File: src/rtl/fft_frame_loader.sv
// Frame loader between the ADC async FIFO read side and the FFT stream input.
// Define FFT_LOADER_SIGNED_CONV_EN to convert offset-binary samples to two's complement.
module fft_frame_loader #(
  parameter int DATA_WIDTH = 16,
  parameter int OUT_WIDTH  = 16,
  parameter int FRAME_LEN  = 8192,
  parameter int BUF_DEPTH  = 4
) (
  input  logic                  clk,
  input  logic                  rst_n,
  input  logic                  enable,
  input  logic                  clr_status,
  output logic                  fifo_rd_en,
  input  logic [DATA_WIDTH-1:0] fifo_rd_data,
  input  logic                  fifo_empty,
  input  logic [13:0]           fifo_rd_water_level,
  output logic [OUT_WIDTH-1:0]  m_tdata,
  output logic                  m_tvalid,
  input  logic                  m_tready,
  output logic                  m_tlast,
  output logic                  busy,
  output logic                  frame_done,
  output logic [15:0]           frame_count,
  output logic                  underrun
);

  localparam int CW = $clog2(FRAME_LEN + 1);
  localparam int PW = $clog2(BUF_DEPTH);
  localparam int OW = PW + 1;
  localparam logic [CW-1:0] FL    = CW'(FRAME_LEN);
  localparam logic [CW-1:0] FL_M1 = CW'(FRAME_LEN - 1);

  typedef enum logic [1:0] {S_IDLE, S_ARM, S_BURST, S_FLUSH} state_t;

  state_t               state_q, state_d;
  logic [CW-1:0]        issued_q, issued_d, sent_q, sent_d;
  logic                 inflight_q;
  logic [OUT_WIDTH-1:0] mem_q [BUF_DEPTH];
  logic [PW-1:0]        wr_ptr_q, rd_ptr_q;
  logic [OW-1:0]        occ_q, occ_d;
  logic                 frame_done_q, underrun_q;
  logic [15:0]          frame_count_q;

  logic [10:0]          sample;
  logic [OUT_WIDTH-1:0] sample_ext;
  logic [OW:0]          occ_plus;
  logic                 room, level_ok, pop, last_acc;
  logic                 unused_rd_bits;

  assign sample         = fifo_rd_data[10:0];
  assign unused_rd_bits = ^fifo_rd_data;

`ifdef FFT_LOADER_SIGNED_CONV_EN
  assign sample_ext = OUT_WIDTH'($signed({~sample[10], sample[9:0]}));
`else
  assign sample_ext = OUT_WIDTH'(sample);
`endif

  // Reads still in flight count against buffer space so a capture never overflows.
  assign occ_plus   = {1'b0, occ_q} + {{OW{1'b0}}, inflight_q};
  assign room       = occ_plus < (OW+1)'(BUF_DEPTH);
  assign level_ok   = {18'd0, fifo_rd_water_level} >= 32'(FRAME_LEN);
  assign fifo_rd_en = (state_q == S_BURST) && !fifo_empty && (issued_q < FL) && room;

  assign m_tvalid    = occ_q != '0;
  assign m_tdata     = mem_q[rd_ptr_q];
  assign m_tlast     = m_tvalid && (sent_q == FL_M1);
  assign pop         = m_tvalid && m_tready;
  assign last_acc    = pop && m_tlast;
  assign busy        = state_q != S_IDLE;
  assign frame_done  = frame_done_q;
  assign frame_count = frame_count_q;
  assign underrun    = underrun_q;

  always_comb begin
    state_d  = state_q;
    issued_d = issued_q;
    sent_d   = sent_q;
    occ_d    = occ_q;
    if (fifo_rd_en) issued_d = issued_q + 1'b1;
    if (pop)        sent_d   = sent_q + 1'b1;
    if (last_acc) begin
      issued_d = '0;
      sent_d   = '0;
    end
    case ({inflight_q, pop})
      2'b10:   occ_d = occ_q + 1'b1;
      2'b01:   occ_d = occ_q - 1'b1;
      default: occ_d = occ_q;
    endcase
    case (state_q)
      S_IDLE:  if (enable) state_d = S_ARM;
      S_ARM: begin
        if (!enable)       state_d = S_IDLE;
        else if (level_ok) state_d = S_BURST;
      end
      S_BURST: if (issued_d == FL) state_d = S_FLUSH;
      S_FLUSH: if (last_acc) state_d = enable ? S_ARM : S_IDLE;
      default: state_d = S_IDLE;
    endcase
  end

  always_ff @(posedge clk or negedge rst_n) begin
    if (!rst_n) begin
      state_q       <= S_IDLE;
      issued_q      <= '0;
      sent_q        <= '0;
      inflight_q    <= 1'b0;
      occ_q         <= '0;
      wr_ptr_q      <= '0;
      rd_ptr_q      <= '0;
      frame_done_q  <= 1'b0;
      frame_count_q <= '0;
      underrun_q    <= 1'b0;
      for (int unsigned i = 0; i < BUF_DEPTH; i++) mem_q[i] <= '0;
    end else begin
      state_q      <= state_d;
      issued_q     <= issued_d;
      sent_q       <= sent_d;
      occ_q        <= occ_d;
      inflight_q   <= fifo_rd_en;
      frame_done_q <= last_acc;
      if (inflight_q) begin
        mem_q[wr_ptr_q] <= sample_ext;
        wr_ptr_q        <= wr_ptr_q + 1'b1;
      end
      if (pop) rd_ptr_q <= rd_ptr_q + 1'b1;
      if (clr_status)    frame_count_q <= '0;
      else if (last_acc) frame_count_q <= frame_count_q + 16'd1;
      if (clr_status)
        underrun_q <= 1'b0;
      else if ((state_q == S_BURST) && (issued_q < FL) && fifo_empty)
        underrun_q <= 1'b1;
    end
  end

endmodule

File: config.mk
export PLATFORM = asap7
export DESIGN_NAME = fft_frame_loader
export DESIGN_NICKNAME = d
export VERILOG_FILES = /design/src/rtl/fft_frame_loader.sv
export SDC_FILE = /design/constraint.sdc
export NUM_CORES = 1
export LEC_CHECK = 0
export BUFFER_PORTS_ARGS = -buffer_cell BUFx2_ASAP7_75t_R
export CAP_MARGIN = 20
export CORE_MARGIN = 1
export CORE_UTILIZATION = 35
export CORNER = TC
export CTS_CLUSTER_DIAMETER = 8
export DETAILED_ROUTE_END_ITERATION = 10
export PLACE_DENSITY = 0.66
export SYNTH_ARGS = -nofsm -noshare
export SYNTH_HDL_FRONTEND = slang
export SYNTH_SLANG_ARGS = --single-unit
File: constraint.sdc
# times in ps, capacitances in fF
create_clock -name clk -period 520 [get_ports clk]
set_input_delay 78 -clock clk [delete_from_list [all_inputs] [get_ports clk]]
set_output_delay 78 -clock clk [all_outputs]
set_load 5 [all_outputs]
==> results.sh <==
export IMPL_critPathSlowestCell="DFFASRHQNx1"
export IMPL_synthSimpleGateAreaFrac=0.218
export IMPL_worst_ep_required_time_ps=569
export IMPL_crit_fanout=6
export IMPL_core_region_area_sq_um=209
export IMPL_synth_compound_area_frac=0.148
export IMPL_drc_errors=0
export IMPL_start_kind="flop"
export IMPL_synth_xor_area_frac=0.0622
export IMPL_cts_resized=0
export IMPL_ys_types=31
export IMPL_hold_viol=0
export IMPL_synthFlopType="DFFASRHQNx1"
export IMPL_power_total_w=0.000905
export IMPL_gp_congestion=0.545
export IMPL_p_comb_frac=0.419
export IMPL_yosysSeqAreaShare=0.506
export IMPL_power_leakage_nw=55.9
export IMPL_wl_m4_microns=121
export IMPL_grt_max_degree=53
export IMPL_min_period_ps=442
export IMPL_grt_ovfl_total=0
export IMPL_synthArstFlopShare=1.00
export IMPL_cts_root_buf="BUFx4"
export IMPL_vias_per_cell=6.42
export IMPL_synth_comb_area_leader="simple AND/OR/NAND/NOR gates"
export IMPL_drv_slew=0
export IMPL_grt_pass1_wl_microns=2230
export IMPL_period_share=0.851
export IMPL_start_util=0.359
export IMPL_cp_cell_sequence="OR4x1 -> OR4x1 -> OR5x1 -> OR5x1 -> OR4x1 -> OR3x1 -> AOI21x1"
export IMPL_path_common_cell="OR4x1"
export IMPL_worstHoldPathType="primary input to async pin"
export IMPL_swShare=0.379
export IMPL_drv_cap=0
export IMPL_clkTransAtPathRegs_ps=30
export IMPL_relSlewSlack=0.341
export IMPL_vias=4880
export IMPL_diodes=0
export IMPL_io_pins=74
export IMPL_grt_use_total=0.0601
export IMPL_area_growth_pct=15.5
export IMPL_cts_tree="built"
export IMPL_intPower_w=0.000562
export IMPL_setup_viol=0
export IMPL_dp_hpwl_microns=936
export IMPL_cp_end_kind="flop"
export IMPL_clock_sinks=100
export IMPL_dp_cells=744
export IMPL_drtIter0Drc=122
export IMPL_p_seq_frac=0.426
export IMPL_synth_cells=510
export IMPL_synth_area_sq_um=75.0
export IMPL_ant_nets=0
export IMPL_tightestPinTransition_ps=211
export IMPL_power_frac_clock=0.156
export IMPL_avgSynthCellArea_sq_um=0.147
export IMPL_fillers=986
export IMPL_netSwitchingPower_w=0.000343
export IMPL_cp_slowest_stage_delay_ps=75
export IMPL_yosys_top_cells_area="DFFASRHQNx1 51%, AO21x1 6.4%, NOR2x1 4.9%"
export IMPL_num_rows=53
export IMPL_clk_path_buf_depth=2
export IMPL_wl_m2_microns=533
export IMPL_cts_buffers=9
export IMPL_clk_latency_ps=67
export IMPL_postCtsSetupBuffers=0
export IMPL_ys_warn_count=1
export IMPL_h_tree_depth=3
export IMPL_nNetsFinal=685
export IMPL_wl_microns=1350
export IMPL_synth_area_leader_cell="DFFASRHQNx1"
export IMPL_dr_pass1_iters=4
export IMPL_wl_per_cell_microns=1.77
export IMPL_cts_hold_buf=0
export IMPL_synth_top_area_frac=0.506
export IMPL_route_m3_wl_microns=661
export IMPL_synth_fa_ha_area_frac=0
export IMPL_vdd_drop_max_v=0.00306
export IMPL_skew_ps=5.81
export IMPL_fmax_ghz=2.26
export IMPL_die_area_sq_um=277
export IMPL_status="completed"
export IMPL_synth_seq_cells=100
export IMPL_rsz0062_at_grt="no"
export IMPL_setup_tns_ps=0
export IMPL_powerDensity_nw_per_um2=10500
export IMPL_yosysMostFrequentCell="DFFASRHQNx1"
export IMPL_io_buffers=50
export IMPL_worstPathArrival_ps=491
export IMPL_grt_pass1_vias=4699
export IMPL_drive_gt1_frac=0.260
export IMPL_path_class="flop to flop"
export IMPL_stdcell_count=760
export IMPL_ys_top_cells_by_count="100 x DFFASRHQNx1, 63 x INVx1, 55 x AO21x1"
export IMPL_die_x_microns=16.6
export IMPL_die_h_microns=16.6
final timing paths:
check	start	to	slack, ps	cells past startpoint
worst max-delay path	sent_q[0]	frame_count[14]	78	7
worst min-delay path	rst_n	mem_q[19]	24	1
worst max register to register	sent_q[0]	frame_count[14]	78	7
worst min register to register	frame_count[14]	frame_count[14]	64	1
max in group asynchronous	rst_n	frame_count[12]	384	2
min in group clk	fifo_rd_data[2]	mem_q[34]	32	2
layout by cell type (no fill, tap or decap), drive strengths merged, types with 2 or more instances in the layout:
cell       instances
OA211             12
OR5                3
NOR3               2
XOR2              16
AND5               2
NAND2             36
TIEHI            100
XNOR2             13
OA31               2
AND4               6
OAI21             11
OR3               25
BUF               67
AND2              23
NOR2              42
DFFASRHQN        100
OA21              23
AO21              55
AND3              15
OR4               16
TIELO              5
INV               66
OR2                8
stage by stage:
step / instance area (sq um) / util / worst slack, ps / hold WS, ps
2_1_floorplan: 79.5 / - / 102 / 56.8
3_3_place_gp: 84.6 / 0.405 / 84.1 / 63.5
3_5_place_dp: 84.6 / 0.405 / 79.9 / 64.1
4_1_cts: 86.5 / 0.415 / 77.2 / 28.4
5_1_grt: 86.5 / 0.415 / 65.5 / 25.3
6_report: 86.5 / 0.415 / 77.7 / 23.9
critical path, delay by kind of cell (launching register included):
family,cells,cell delay [ps]
compound gates,1,14
flops,1,75
simple gates,6,333
state kept, by name, indices dropped and copies added (netlist names):
signal / cells
wr_ptr_q: 2
frame_count: 16
issued_q: 14
state_q: 2
sent_q: 14
underrun: 1
occ_q: 3
inflight_q: 1
rd_ptr_q: 2
mem_q: 44
frame_done: 1
layout make-up:
| type | count | area [sq um] | area share |
|---|---|---|---|
| clock buffer | 13 | 1.68 | 0.0194 |
| clock inverter | 3 | 0.306 | 0.00354 |
| inverter | 63 | 2.76 | 0.0318 |
| multi-input combinational | 316 | 32.1 | 0.371 |
| sequential | 100 | 37.9 | 0.438 |
| tap | 106 | 3.09 | 0.0357 |
| tie | 105 | 4.59 | 0.0531 |
| timing repair buffer | 54 | 4.13 | 0.0477 |
cell families after synthesis:
logic type	count (synthesis)
XOR/XNOR	29
flip-flops	100
buffers and inverters	92
AND/OR/NAND/NOR	179
AO/OA/AOI/OAI	108
other	2
routing by layer:
layer | vias to the layer above | track usage | share of wire
M2 | 2757 | 0.139 | 0.40
M5 | 0 | 0.0154 | 0.023
M1 | 1841 | - | -
M3 | 251 | 0.118 | 0.49
M4 | 31 | 0.0224 | 0.090
M7 | - | 0 | 0
M6 | 0 | 0 | 0
power groups by stage:
stage               Combinational (W)  Clock, W  Sequential (W)
floorplan                    0.000344         0        0.000367
global placement             0.000375         0        0.000390
detailed placement           0.000379         0        0.000393
CTS                          0.000381  0.000143        0.000386
global route                 0.000399  0.000149        0.000392
finish                       0.000379  0.000141        0.000385
(Power assumes the default switching activity.)
